<file path="config.mk">
export PLATFORM = asap7
export DESIGN_NAME = mem_sram_port_arbiter
export DESIGN_NICKNAME = d
export VERILOG_FILES = /design/src/rtl/mem_sram_port_arbiter.sv
export SDC_FILE = /design/constraint.sdc
export NUM_CORES = 1
export LEC_CHECK = 0
export CAP_MARGIN = 10
export CORE_AREA = 0.5 0.5 16.6 16.8
export CORNER = BC
export DETAILED_ROUTE_END_ITERATION = 7
export DIE_AREA = 0 0 17.1 17.3
export DONT_BUFFER_PORTS = 1
export SLEW_MARGIN = 20
export SYNTH_ARGS = -nofsm -noshare
export SYNTH_HDL_FRONTEND = slang
export SYNTH_SLANG_ARGS = --single-unit
</file>
<file path="constraint.sdc">
# times in ps, capacitances in fF
create_clock -name clk_i -period 150 [get_ports clk_i]
set_input_delay 22.5 -clock clk_i [delete_from_list [all_inputs] [get_ports clk_i]]
set_output_delay 22.5 -clock clk_i [all_outputs]
set_load 1 [all_outputs]
</file>
<file path="src/rtl/mem_sram_port_arbiter.sv">
// Round-robin arbiter folding NumPorts memory request ports onto one single-port SRAM
// macro, with a fixed-latency response pipeline that routes each result to its port.
package mem_sram_port_arbiter_pkg;
   typedef struct packed {
      logic [31:0] addr;
      logic [63:0] data;
      logic [7:0]  strb;
      logic        write;
   } mem_req_q_t;

   typedef struct packed {
      logic       q_valid;
      mem_req_q_t q;
   } mem_req_default_t;

   typedef struct packed {
      logic        valid;
      logic [63:0] data;
   } mem_rsp_p_t;

   typedef struct packed {
      logic       q_ready;
      mem_rsp_p_t p;
   } mem_rsp_default_t;
endpackage

module mem_sram_port_arbiter
   import mem_sram_port_arbiter_pkg::*;
#(
   parameter type         mem_req_t     = mem_req_default_t,
   parameter type         mem_rsp_t     = mem_rsp_default_t,
   parameter int unsigned NumPorts      = 2,
   parameter int unsigned AddrWidth     = 32,
   parameter int unsigned DataWidth     = 64,
   parameter int unsigned SramAddrWidth = 10,
   parameter int unsigned SramLatency   = 1
) (
   input  logic                         clk_i,
   input  logic                         rst_i,
   input  mem_req_t [NumPorts-1:0]      mem_req_i,
   output mem_rsp_t [NumPorts-1:0]      mem_rsp_o,
   output logic                         sram_req_o,
   output logic                         sram_we_o,
   output logic [SramAddrWidth-1:0]     sram_addr_o,
   output logic [DataWidth-1:0]         sram_wdata_o,
   output logic [DataWidth/8-1:0]       sram_be_o,
   input  logic [DataWidth-1:0]         sram_rdata_i
);
   localparam int unsigned StrbWidth = DataWidth / 8;
   localparam int unsigned OffW      = $clog2(StrbWidth);
   localparam int unsigned PortIdW   = (NumPorts > 1) ? $clog2(NumPorts) : 1;

   typedef struct packed {
      logic               valid;
      logic [PortIdW-1:0] port_id;
      logic               was_write;
   } pipe_entry_t;

   logic [NumPorts-1:0]           req_vec;
   logic [NumPorts-1:0]           gnt_onehot;
   logic                          grant_valid;
   logic [PortIdW-1:0]            grant_idx;
   logic [PortIdW-1:0]            last_grant_q, last_grant_d;
   pipe_entry_t [SramLatency-1:0] pipe_q, pipe_d;
   pipe_entry_t                   pipe_tail;
   logic [AddrWidth-1:0]          sel_addr;
   logic                          unused_sel_addr;

   always_comb begin
      req_vec = '0;
      for (int i = 0; i < NumPorts; i++) begin
         req_vec[i] = mem_req_i[i].q_valid & ~rst_i;
      end
   end

   // Ports above the pointer win first; the second pass wraps around to port 0.
   always_comb begin
      grant_valid = 1'b0;
      grant_idx   = '0;
      for (int i = 0; i < NumPorts; i++) begin
         if (!grant_valid && req_vec[i] && (PortIdW'(i) > last_grant_q)) begin
            grant_valid = 1'b1;
            grant_idx   = PortIdW'(i);
         end
      end
      for (int i = 0; i < NumPorts; i++) begin
         if (!grant_valid && req_vec[i]) begin
            grant_valid = 1'b1;
            grant_idx   = PortIdW'(i);
         end
      end
      last_grant_d = grant_valid ? grant_idx : last_grant_q;
   end

   always_comb begin
      gnt_onehot = '0;
      for (int i = 0; i < NumPorts; i++) begin
         gnt_onehot[i] = grant_valid && (grant_idx == PortIdW'(i));
      end
   end

   always_comb begin
      sram_req_o   = grant_valid;
      sram_we_o    = 1'b0;
      sel_addr     = '0;
      sram_wdata_o = '0;
      sram_be_o    = '0;
      for (int i = 0; i < NumPorts; i++) begin
         if (gnt_onehot[i]) begin
            sram_we_o    = mem_req_i[i].q.write;
            sel_addr     = mem_req_i[i].q.addr;
            sram_wdata_o = mem_req_i[i].q.data;
            sram_be_o    = mem_req_i[i].q.write ? mem_req_i[i].q.strb : '1;
         end
      end
   end

   // Byte offset and the bits above the macro depth are dropped, so addresses alias.
   assign sram_addr_o     = sel_addr[SramAddrWidth+OffW-1:OffW];
   assign unused_sel_addr = ^sel_addr;

   always_comb begin
      pipe_d              = pipe_q;
      pipe_d[0].valid     = grant_valid;
      pipe_d[0].port_id   = grant_idx;
      pipe_d[0].was_write = sram_we_o;
      for (int i = 1; i < SramLatency; i++) begin
         pipe_d[i] = pipe_q[i-1];
      end
   end

   always_ff @(posedge clk_i) begin
      if (rst_i) begin
         last_grant_q <= PortIdW'(NumPorts - 1);
         pipe_q       <= '0;
      end else begin
         last_grant_q <= last_grant_d;
         pipe_q       <= pipe_d;
      end
   end

   assign pipe_tail = pipe_q[SramLatency-1];

   // The tail entry lines up with the macro's read data, so it retires straight out.
   always_comb begin
      mem_rsp_o = '0;
      for (int i = 0; i < NumPorts; i++) begin
         mem_rsp_o[i].q_ready = gnt_onehot[i];
         if (pipe_tail.valid && !rst_i && (pipe_tail.port_id == PortIdW'(i))) begin
            mem_rsp_o[i].p.valid = 1'b1;
            mem_rsp_o[i].p.data  = pipe_tail.was_write ? '0 : sram_rdata_i;
         end
      end
   end

endmodule

</file>
# After elaboration in Yosys (flattened, before gate mapping)

Cells that the tools add are included.

Register bits after elaboration: 4
Bits in latches: 0
Memory bits (writable): 0
Memory bits (read-only): 0
Bits of input ports: 278
Logic and storage cells: 39
Memories: 0

$add $sub $neg: 0
$mul: 0
Divide/modulo/power cells: 0
Order comparisons: 1
Eq/ne operators: 0
Shift operators: 0
Multiplexer cells: 18
Bitwise gates (word level): 5
Reductions and logical operators: 11

Operators by type and width:

| operator           | count |
|---|---|
| $mux 64            | 3 |
| $mux 65            | 2 |
| $mux 8             | 4 |
| $mux 13            | 2 |
| $logic_and 1x1->1  | 8 |
| $mux 1             | 7 |
| $logic_not 1->1    | 3 |
| $not 1->1          | 3 |
| $and 1x1->1        | 2 |
| $gt 1x1->1 const A | 1 |

# Longest topological paths before layout

Gate-level depths: netlist of run 1.

Depth in word-level cells: 14
Mapped depth: 6
Depth with buffers taken out: 3

# Least setup slack after synthesis of run 1

Ideal clock, no wire load.

Path type: reg2out
From: reg last_grant_q
To: out sram_wdata_o[46]
Data arrival time: 132.8 ps
Required time: 127.5 ps
Path slack: -5.3 ps
Cell stages (with the launch flop): 5
Path buffers: 2
Cells stage by stage: DFFHQNx1 > AOI21x1 > BUFx2 > BUFx2 > AO32x1

Word-level cells in the longest chain between the ends: 13
Elaborated cells on any way between the ends: 16
Those cells by class: order compare (1); mux (7); bitwise (1); reduce/logical (7)

RTL lines:

| element                  | RTL line | RTL |
|---|---|---|
| start: declaration       | 63       | `logic [PortIdW-1:0] last_grant_q, last_grant_d;` |
| start signal: assignment | 134      | `last_grant_q <= PortIdW'(NumPorts - 1);` |
| start signal: assignment | 137      | `last_grant_q <= last_grant_d;` |
| $gt 1x1->1 *             | 81       | `if (!grant_valid && req_vec[i] && (PortIdW'(i) > last_grant_q)) begin` |
| $logic_and 1x1->1 *      | 81       |  |
| $mux 1 *                 | 81       |  |
| $logic_not 1->1          | 87       | `if (!grant_valid && req_vec[i]) begin` |
| $logic_and 1x1->1        | 87       |  |
| $mux 1                   | 87       |  |
| $logic_not 1->1          | 87       |  |
| $logic_and 1x1->1        | 87       |  |
| $mux 1                   | 87       |  |
| $not 1->1                | 98       | `gnt_onehot[i] = grant_valid && (grant_idx == PortIdW'(i));` |
| $logic_and 1x1->1        | 98       |  |
| $mux 64                  | 109      | `if (gnt_onehot[i]) begin` |
| $mux 64 *                | 109      |  |
| end: declaration         | 45       | `output logic [DataWidth-1:0] sram_wdata_o,` |

Every way passes the cells marked *; elsewhere a longest branch is shown, timed or not.

# Worst setup path after layout of run 1

From: reg last_grant_q
To: out sram_be_o[4]

Word-level cells in the longest chain between the ends: 13
Elaborated cells on any way between the ends: 16
Those cells by class: order compare (1); mux (7); bitwise (1); reduce/logical (7)

RTL lines:

| element             | RTL line | RTL |
|---|---|---|
| $gt 1x1->1 *        | 81       |  |
| $logic_and 1x1->1 * | 81       |  |
| $mux 1 *            | 81       |  |
| $logic_not 1->1     | 87       |  |
| $logic_and 1x1->1   | 87       |  |
| $mux 1              | 87       |  |
| $logic_not 1->1     | 87       |  |
| $logic_and 1x1->1   | 87       |  |
| $mux 1              | 87       |  |
| $not 1->1           | 98       |  |
| $logic_and 1x1->1   | 98       |  |
| $mux 8              | 109      |  |
| $mux 8 *            | 109      |  |
| end: declaration    | 46       | `output logic [DataWidth/8-1:0] sram_be_o,` |

Marks and branches as above.

==> run metrics, run 1 <==
Tcrit/Tclk final=131%; Pwr Total=between 400 and 500 uW; total CTS buffers=3; relative slew slack=around 77%; register area share after synthesis=between 3 and 4%; Final setup viols=roughly 220; H-tree lvl count=1; Min Clock Period, post-route=just under 200 ps; Netlist cell types=16; busiest grt layer=M3; Total Routing Usage GR=under 10%; DR WL/cell=3.38 um; Longest Clk Path Bufs=2; clock share of power=18.5%; reg2reg setup slack=approximately 9.9 ps; min-delay worst type=primary input to flop; critical path fanouts, max=14; Leakage=between 0.02 and 0.03 uW; crit path DAT=around 170 ps; nature of the critical path startpoint=flop; R2R Path End=pipe_q[0]$_SDFF_PP0_; Slew @ Worst Pin=roughly 74 ps; crit end category=output port; Internal Power=approximately 250 uW; Clock Sinks=4; Synth Flop Type=DFFHQNx1; ys async rst share=0%; routed vias/inst=about 8.9; gpl congestion=0.612; Clock Latency Late Sink=~33 ps; Simple-Gate Fraction of Synth Area=approximately two fifths; Hold Path Origin=mem_req_i[105]; Die Area=between 200 and 300 um2; complex-gate fraction of the synthesized area=roughly 37%; die width=about 17 um; Max Freq=about 5100 MHz; Port Buffers=0; Synth top cells by count=130 x AND3x1, 76 x AO32x1, 47 x BUFx2; Vias=a little under 4,000; switching share of total power=a little under two fifths; Min-Delay Path Depth=2; initial drt markers=approximately 240; Worst Path Required=128 ps; area leader, netlist=AND3x1; I/O Pins=about 490; clock root buffer=BUFx4; clock skew=between 0.4 and 0.5 ps; largest family of logic cells by synthesized area=simple AND/OR/NAND/NOR gates; WL final=~1500 um; Worst Reg-to-Reg Cells=4; core area=about 260 um2; share of cells above drive strength 1=about a quarter; Slew Viols, Final=0; yosys warns=1; adder-cell share of the synthesized area=0%; largest net degree at the start of global routing=~90; synth top area cells=AND3x1 38%, AO32x1 30%, BUFx2 11%; combinational share of power=a little over two thirds; TritonCTS clock tree=done; FF+latch count, synth=4; Nets=approximately 590; area grow syn2layout=35.8%; RSZ-0062 raised after global routing=yes; dpl hpwl=~1100 um; Clock transition at path regs=8 ps; Hold Fails Final Rpt=0; Synth Area per Inst=between 0.09 and 0.1 um2; M4 GRT Util=4.34%; PD cells=about 10,000 nW/um2; Synth top area share=a little under two fifths; FF-to-FF Start=last_grant_q$_SDFFE_PP1P_; drt pass-1 iters=4; grt ovf=0; mapped cell area=around 30 um2; status=finished with violations; Hold EP=last_grant_q$_SDFFE_PP1P_; max cap viols=0; Peak VDD IR=2.80 mV; DRC Markers=0; routing usage on M3=under 10%; Final ANT Viol Nets=0; net switching power=approximately 160 uW; Seq pwr share=between 10% and 20%; setup ws final=-46.7 ps; count leader, synth=AND3x1; global-route wire length before repair=2000 um; WS Path Type=flop to output port; Chip Height=approximately 17 um; XOR/XNOR Fraction of Synth Area=0%; initial core utilization=between 10% and 20%; Synthesized Nets=slightly below 600; FP Rows=60; vias in the first global route=~3,700; n_diodes=0; M2 GRT Util=under 10%; failing checks=negative setup slack; gate count of the mapped netlist=~310; Setup TNS Final=-8008 ps
## registers in the layout, indices dropped and copies added, names as in the netlist
name          flops
pipe_q            3
last_grant_q      1
## metrics by stage
step	std cells	hold slack [ps]	utilization, %	instance area, um2	setup WS [ps]
floorplan	312	27.6	-	30.0	-0.307
global placement	386	21.5	11.9	30.9	-13.6
detailed placement	386	21.6	11.9	30.9	-14.8
CTS	424	0.0157	14.8	38.4	-44.1
global route	435	2.76	15.7	40.8	-53.8
finish	435	1.96	15.7	40.8	-46.7
## cells in the final DEF (no fill, tap or decap), types with 2 or more instances in the layout
cell,Yosys,routed
NAND2x1,8,8
AO21x1,8,8
INVx1,11,11
BUFx3,4,6
AND3x1,130,123
DFFHQNx1,4,3
INVx2,2,2
OA21x2,2,2
OA211x2,10,10
AND3x4,0,7
AO32x1,76,76
BUFx24,0,3
BUFx6f,6,20
BUFx2,47,8
BUFx12f,1,10
BUFx16f,0,8
BUFx4,0,3
## worst max-delay path: stages (launching register included)
cell,delay (ps)
DFFHQNx1,40
BUFx3,17
AOI21x1,13
BUFx6f,19
OA211x2,29
AO21x1,18
## cell families (layout without fill, tap and decap cells)
logic type / count (synthesis) / after routing
and+or+nand+nor: 139 / 139
buffers and inverters: 71 / 74
DFF: 4 / 4
AOI/OAI and AO/OA: 98 / 98
## timing repair
action                                 4_1_cts  5_1_grt
resized for setup                           34       28
setup buffers                               10        5
cloned                                      19        6
hold buffers                                 5        1
pin swaps                                   54      103
setup endpoints to repair                  215      216
endpoints found under the hold margin        3        1
## area by class of cell
type                    count  area [um2]
fillers                   973         219
clock buffers               4       0.379
multi-input cells         237        24.1
repair buffers             57        10.9
well taps                 120        3.50
flip-flops and latches      4        1.18
inverters                  13       0.598
## how the worst max path moves through the flow
stage	from	slack [ps]	cells after the start	to
after global placement	pipe_q[1]$_SDFF_PP0_	-14	4	mem_rsp_o[121]
final	last_grant_q$_SDFFE_PP1P_	-47	5	sram_be_o[4]
after global routing	last_grant_q$_SDFFE_PP1P_	-54	4	sram_wdata_o[35]
after CTS	last_grant_q$_SDFFE_PP1P_	-44	4	sram_wdata_o[35]
after floorplan	last_grant_q$_SDFFE_PP1P_	-0.3	4	sram_wdata_o[13]
after detailed placement	pipe_q[1]$_SDFF_PP0_	-15	4	mem_rsp_o[128]
## layer usage
| metal | part of all wire [%] | up-vias | routed length (um) |
|---|---|---|---|
| M1 | - | 1260 | - |
| M2 | 27 | 1758 | 392 |
| M3 | 43 | 620 | 640 |
| M4 | 20 | 210 | 292 |
| M5 | 9.9 | 4 | 145 |
| M6 | 0 | 0 | 0 |
| M7 | 0 | - | 0 |
## power by group through the flow
| stage | sequential (uW) | clock, uW | combinational [uW] |
|---|---|---|---|
| floorplan | 45.7 | 0 | 216 |
| global placement | 46.9 | 0 | 204 |
| detailed placement | 46.9 | 0 | 205 |
| CTS | 45.7 | 79.7 | 268 |
| global route | 46.1 | 82.2 | 299 |
| finish | 45.9 | 76.2 | 289 |
Power figures use the tool's default switching activity.
==> inputs of run 2 (changes only) <==
--- a/config.mk
+++ b/config.mk
@@ -5,11 +5,12 @@
 export SDC_FILE = /design/constraint.sdc
 export NUM_CORES = 1
 export LEC_CHECK = 0
+export ABC_AREA = 1
 export CAP_MARGIN = 10
-export CORE_AREA = 0.5 0.5 16.6 16.8
+export CORE_AREA = 0.5 0.5 16.5 16.7
 export CORNER = BC
 export DETAILED_ROUTE_END_ITERATION = 7
-export DIE_AREA = 0 0 17.1 17.3
+export DIE_AREA = 0 0 17 17.2
 export DONT_BUFFER_PORTS = 1
 export SLEW_MARGIN = 20
 export SYNTH_ARGS = -nofsm -noshare
==> run 2 against run 1 <==
Die area down 1.2%. Wire length is 36% higher. Cell count increased by 63%. Clock skew decreased by 0.16 ps. Setup slack better by 0.98 ps. First-iteration DRC count is 57% lower. Clock-buffer cell count unchanged. Sequential share of layout area fell by 1.5 points. The run ends with negative hold slack, negative setup slack unresolved. Critical path depth increased by 1. Utilization rose by 19 points. Fmax grew 0.50%.
==> run metrics, run 2 <==
RSZ-0062 raised after global routing=yes; Clock Latency Late Sink=about 33 ps; nature of the critical path startpoint=flop; Synth top area share=between 40% and 50%; Vias=around 5,200; crit path DAT=about 170 ps; Chip Height=17.2 um; Total Routing Usage GR=7.13%; Worst Path Required=128 ps; max reg flops=3; clock root buffer=BUFx4; area grow syn2layout=43.8%; dpl hpwl=about 1500 um; setup ws final=-45.7 ps; clock share of power=under 10%; total CTS buffers=3; Biggest register=pipe_q; Min Clock Period, post-route=slightly below 200 ps; crit end category=output port; Die Area=292 um2; die width=~17 um; vias in the first global route=5,072; ys async rst share=0%; net switching power=about 440 uW; initial drt markers=101; routed wl M3=906 um; grt ovf=0; Netlist cell types=13; max cap viols=0; commonest non-fill, non-tap cell in the layout=NAND3x1; Seq pwr share=just under 6%; failing checks=negative hold slack, negative setup slack; Synthesized Nets=between 800 and 900; relative slew slack=80.3%; post-layout util=roughly a third; critical path fanouts, max=17; core area=around 250 um2; CP cell instances=BUFx3 > NAND2x2 > BUFx3 > BUFx12f > NAND3x1 > NAND2x1; global-route wire length before repair=approximately 2700 um; Max Freq=5110 MHz; Slew Viols, Final=0; worst path bufs/invs=3; n_diodes=0; FP Rows=59; Setup TNS Final=-7433 ps; Internal Power=about 360 uW; synth top area cells=NAND3x1 44%, NAND2x1 24%, NOR2x1 19%; WL final=2000 um; gpl congestion=around 0.6; Longest Clk Path Bufs=2; Synth Area per Inst=~0.11 um2; FF+latch count, synth=4; drt pass-1 iters=4; mapped cell area=between 60 and 70 um2; status=finished with violations; DR WL/cell=2.82 um; Clock Sinks=4; clock skew=~0.26 ps; Crit path largest cell delay=just over 40 ps; share of cells above drive strength 1=between 50 and 60%; gate count of the mapped netlist=558; Hold Fails Final Rpt=1; combinational share of power=84.8%; min-delay worst type=primary input to flop; area leader, netlist=NAND3x1; Synth top cells by count=167 x NAND2x1, 167 x NAND3x1, 130 x NOR2x1; Final setup viols=215; routed vias/inst=approximately 7.3; WS Path Type=flop to output port; register area share after synthesis=under 10%; Clock transition at path regs=8 ps; WHS=-0.564 ps; Routed M2 length=slightly above 600 um; Synth Flop Type=DFFHQNx1; most frequent cells in the layout=149 x NAND3x1, 113 x NOR2x2, 102 x NAND2x1, 65 x NAND2x2, 42 x BUFx6f; Peak VDD IR=about 3.5 mV; CP top delay family=buffers and inverters; Nets=870; M4 WL post-DR=between 300 and 400 um; Slew @ Worst Pin=about 63 ps; crit path max-delay cell type=DFFHQNx1; biggest regs=pipe_q (3), last_grant_q (1); I/O Pins=slightly below 500; DRC Markers=0; TritonCTS clock tree=done; Port Buffers=0; most used cell, CP=BUFx3; H-tree lvl count=1; largest net degree at the start of global routing=20; Tcrit/Tclk final=130%; Final ANT Viol Nets=0; switching share of total power=55.3%; PD cells=9070 nW/um2; yosys warns=1; initial core utilization=about a quarter; Leakage=about 0.069 uW
run 2: cell types whose count changed after synthesis, sizes merged, moves of 2 or more:
cell   delta
NAND2   +159
NOR2    +130
NAND3   +167
AO21      -6
AND3    -130
INV      +10
OA211    -10
AND2      +2
BUF       +2
AO32     -76
run 2: logic make-up (layout without fill, tap and decap cells):
| group | after synthesis | in the layout | synth area share (%) |
|---|---|---|---|
| AO/OA/AOI/OAI | 3 | 3 | 0.455 |
| buffers and inverters | 83 | 115 | 10.3 |
| flip-flops | 4 | 4 | 1.92 |
| AND/OR/NAND/NOR | 468 | 469 | 87.3 |
run 2: through the flow:
step | setup slack, ps | total power [uW] | instances | hold WS (ps) | area, um2
finish | -45.7 | 794 | 709 | -0.564 | 87.5
global route | -52.5 | 820 | 709 | 0.606 | 87.5
CTS | -43.6 | 713 | 695 | 0.128 | 78.3
detailed placement | -8.79 | 511 | 665 | 27.2 | 65.7
global placement | -9.19 | 510 | 665 | 27.0 | 65.7
floorplan | -1.48 | 459 | 558 | 26.1 | 61.5
run 2: final timing paths:
check	to	startpoint	slack (ps)	depth (start not counted)
worst min-delay path	pipe_q[0]$_SDFF_PP0_	mem_req_i[106]	-0.6	2
worst min register to register	last_grant_q$_SDFFE_PP1P_	last_grant_q$_SDFFE_PP1P_	52	2
worst max register to register	pipe_q[0]$_SDFF_PP0_	last_grant_q$_SDFFE_PP1P_	9	6
worst max-delay path	sram_addr_o[5]	last_grant_q$_SDFFE_PP1P_	-46	6
run 2: power groups by stage:
stage | sequential [uW] | clock [uW] | combinational, uW
floorplan | 45.8 | 0 | 413
global placement | 46.2 | 0 | 464
detailed placement | 46.2 | 0 | 465
CTS | 46.5 | 75.3 | 592
global route | 46.5 | 77.7 | 695
finish | 46.2 | 74.6 | 673
run 2: what timing repair did:
action / CTS / global route
setup buffers: 7 / 12
gates resized for setup: 169 / 131
pin swaps: 9 / 47
cloned: 17 / 6
endpoints found under the setup margin: 215 / 215
endpoints found under the hold margin: 3 / 0
hold buffers: 2 / 0
run 2: final cells by class:
| type | count | area, um2 |
|---|---|---|
| Fill cell | 1012 | 166 |
| Inverter | 23 | 1.09 |
| Timing Repair Buffer | 88 | 14.9 |
| Tap cell | 118 | 3.44 |
| Sequential cell | 4 | 1.18 |
| Multi-Input combinational cell | 472 | 66.5 |
| Clock buffer | 4 | 0.379 |
run 2: metal layers:
layer  GRT usage [%]  part of all wire [%]  vias to the layer above
M2              13.8                    31                     2574
M5              2.57                   7.3                        0
M7                 0                     0                        -
M4              4.68                    17                      205
M6                 0                     0                        0
M3              14.0                    45                      583
M1                 -                     -                     1813
==> inputs of run 3 (changes only) <==
--- a/config.mk
+++ b/config.mk
@@ -12,6 +12,7 @@
 export DETAILED_ROUTE_END_ITERATION = 7
 export DIE_AREA = 0 0 17 17.2
 export DONT_BUFFER_PORTS = 1
+export PLACE_DENSITY_LB_ADDON = 0.3
 export SLEW_MARGIN = 20
 export SYNTH_ARGS = -nofsm -noshare
 export SYNTH_HDL_FRONTEND = slang
==> run 3 against run 2 <==
The flow finishes with violations (negative setup slack). Setup slack improved by 4.3 ps. Die area did not move. Via count fell by 2.6%.
==> run metrics, run 3 (synthesis results as in run 2) <==
Nets=854; crit end category=output port; max reg flops=3; Hold Fails Final Rpt=0; grt ovf=0; pre-CTS WS=-2.98 ps; Vias=5,041; area grow syn2layout=34.2%; Final ANT Viol Nets=0; Routed M2 length=about 590 um; Slew @ Worst Pin=roughly 63 ps; dpl hpwl=1490 um; Min Clock Period, post-route=191 ps; Slew Viols, Final=0; failing checks=negative setup slack; n_diodes=0; CP top delay family=simple AND/OR/NAND/NOR gates; PD cells=9160 nW/um2; routed wl M3=just under 900 um; largest net degree at the start of global routing=33; M4 WL post-DR=approximately 320 um; drt pass-1 iters=3; Crit path largest cell delay=slightly below 40 ps; Worst Path Required=128 ps; RSZ-0062 raised after global routing=yes; status=finished with violations; DR WL/cell=approximately 2.8 um; Tcrit/Tclk final=128%; clock skew=between 0.15 and 0.2 ps; Pwr Total=~750 uW; DRC Markers=0; max cap viols=0; Biggest register=pipe_q; total CTS buffers=3; initial core utilization=roughly a quarter; relative slew slack=80.4%; core area=~250 um2; Die Area=292 um2; initial drt markers=slightly below 60; crit path max-delay cell type=DFFHQNx1; Clock Sinks=4; Setup TNS Final=-7292 ps; Leakage=between 0.06 and 0.07 uW; Clock Latency Late Sink=~33 ps; Worst Reg-to-Reg Cells=5; Longest Clk Path Bufs=2; critical path depth in cells=5; Clock transition at path regs=8 ps; CP cell instances=BUFx3 > NAND2x2 > BUFx6f > NAND3x1 > NAND2x1; commonest non-fill, non-tap cell in the layout=NAND3x1; Chip Height=roughly 17 um; Post-Layout Cell Count=693; die width=between 15 and 20 um; WL final=~2000 um; Min-Delay Path Depth=2; biggest regs=pipe_q (3), last_grant_q (1); clock root buffer=BUFx4; setup ws final=-41.5 ps; I/O Pins=about 490; TritonCTS clock tree=done; global-route wire length before repair=between 2000 and 3000 um; Port Buffers=0; WS Path Type=flop to output port; most frequent cells in the layout=163 x NAND3x1, 134 x NAND2x1, 119 x NOR2x2, 33 x NAND2x2, 30 x BUFx6f; Max Freq=around 5200 MHz; Peak VDD IR=2.83 mV; FP Rows=approximately 60; Final setup viols=around 220; H-tree lvl count=1; crit path DAT=between 150 and 200 ps; share of cells above drive strength 1=about two fifths; routed vias/inst=7.27; gpl congestion=approximately 0.6; worst path bufs/invs=2; critical path fanouts, max=17; nature of the critical path startpoint=flop; vias in the first global route=slightly below 5,000; min-delay worst type=primary input to flop; Total Routing Usage GR=7.10%; Placed Cells=roughly 660
==> run 3: timing repair <==
item                                   4_1_cts  5_1_grt
setup endpoints to repair                  215      215
endpoints found under the hold margin        3        0
hold buffers                                 3        0
gates resized for setup                    136      108
setup buffers                               11        7
pin swaps                                    7        6
gates cloned                                14        3
==> run 3: report_power, final <==
part | internal [uW] | switching [uW] | leakage (uW)
Combinational | 234 | 393 | 0.0595
Sequential | 43.6 | 2.17 | 0.000658
Clock | 55.8 | 19.0 | 0.000272
Total | 333 | 414 | 0.0604
==> run 3: final timing paths <==
check                       startpoint                   endpoint  slack, ps
max          last_grant_q$_SDFFE_PP1P_           sram_wdata_o[47]        -41
max reg2reg  last_grant_q$_SDFFE_PP1P_       pipe_q[0]$_SDFF_PP0_         15
min                     mem_req_i[105]       pipe_q[2]$_SDFF_PP0_          6
min reg2reg  last_grant_q$_SDFFE_PP1P_  last_grant_q$_SDFFE_PP1P_         64
==> run 3: area by class of cell <==
type / instances / area (um2)
fill: 1067 / 172
multi-input combinational: 472 / 63.0
timing repair buffer: 72 / 12.6
tap: 118 / 3.44
sequential: 4 / 1.18
inverter: 23 / 1.05
clock buffer: 4 / 0.379
==> run 3: layer usage <==
metal	global-route usage (%)	vias to the layer above
M1	-	1793
M2	13.2	2479
M5	3.41	2
M6	0	0
M4	4.82	221
M7	0	-
M3	13.6	546
==> run 3: worst register-to-register path: cells and delay by family (launching register included) <==
| kind | cells | stage delay [ps] |
|---|---|---|
| and+or+nand+nor | 3 | 46 |
| DFF | 1 | 38 |
| buffers and inverters | 2 | 43 |
==> run 3: metrics by stage <==
stage	hold WS, ps	cell area [um2]	utilization [%]
2_1_floorplan	26.1	61.5	-
3_5_place_dp	27.1	65.3	25.7
5_1_grt	6.06	81.6	32.2
4_1_cts	5.66	75.3	29.7
6_report	6.31	81.6	32.2
3_3_place_gp	27.1	65.3	25.7
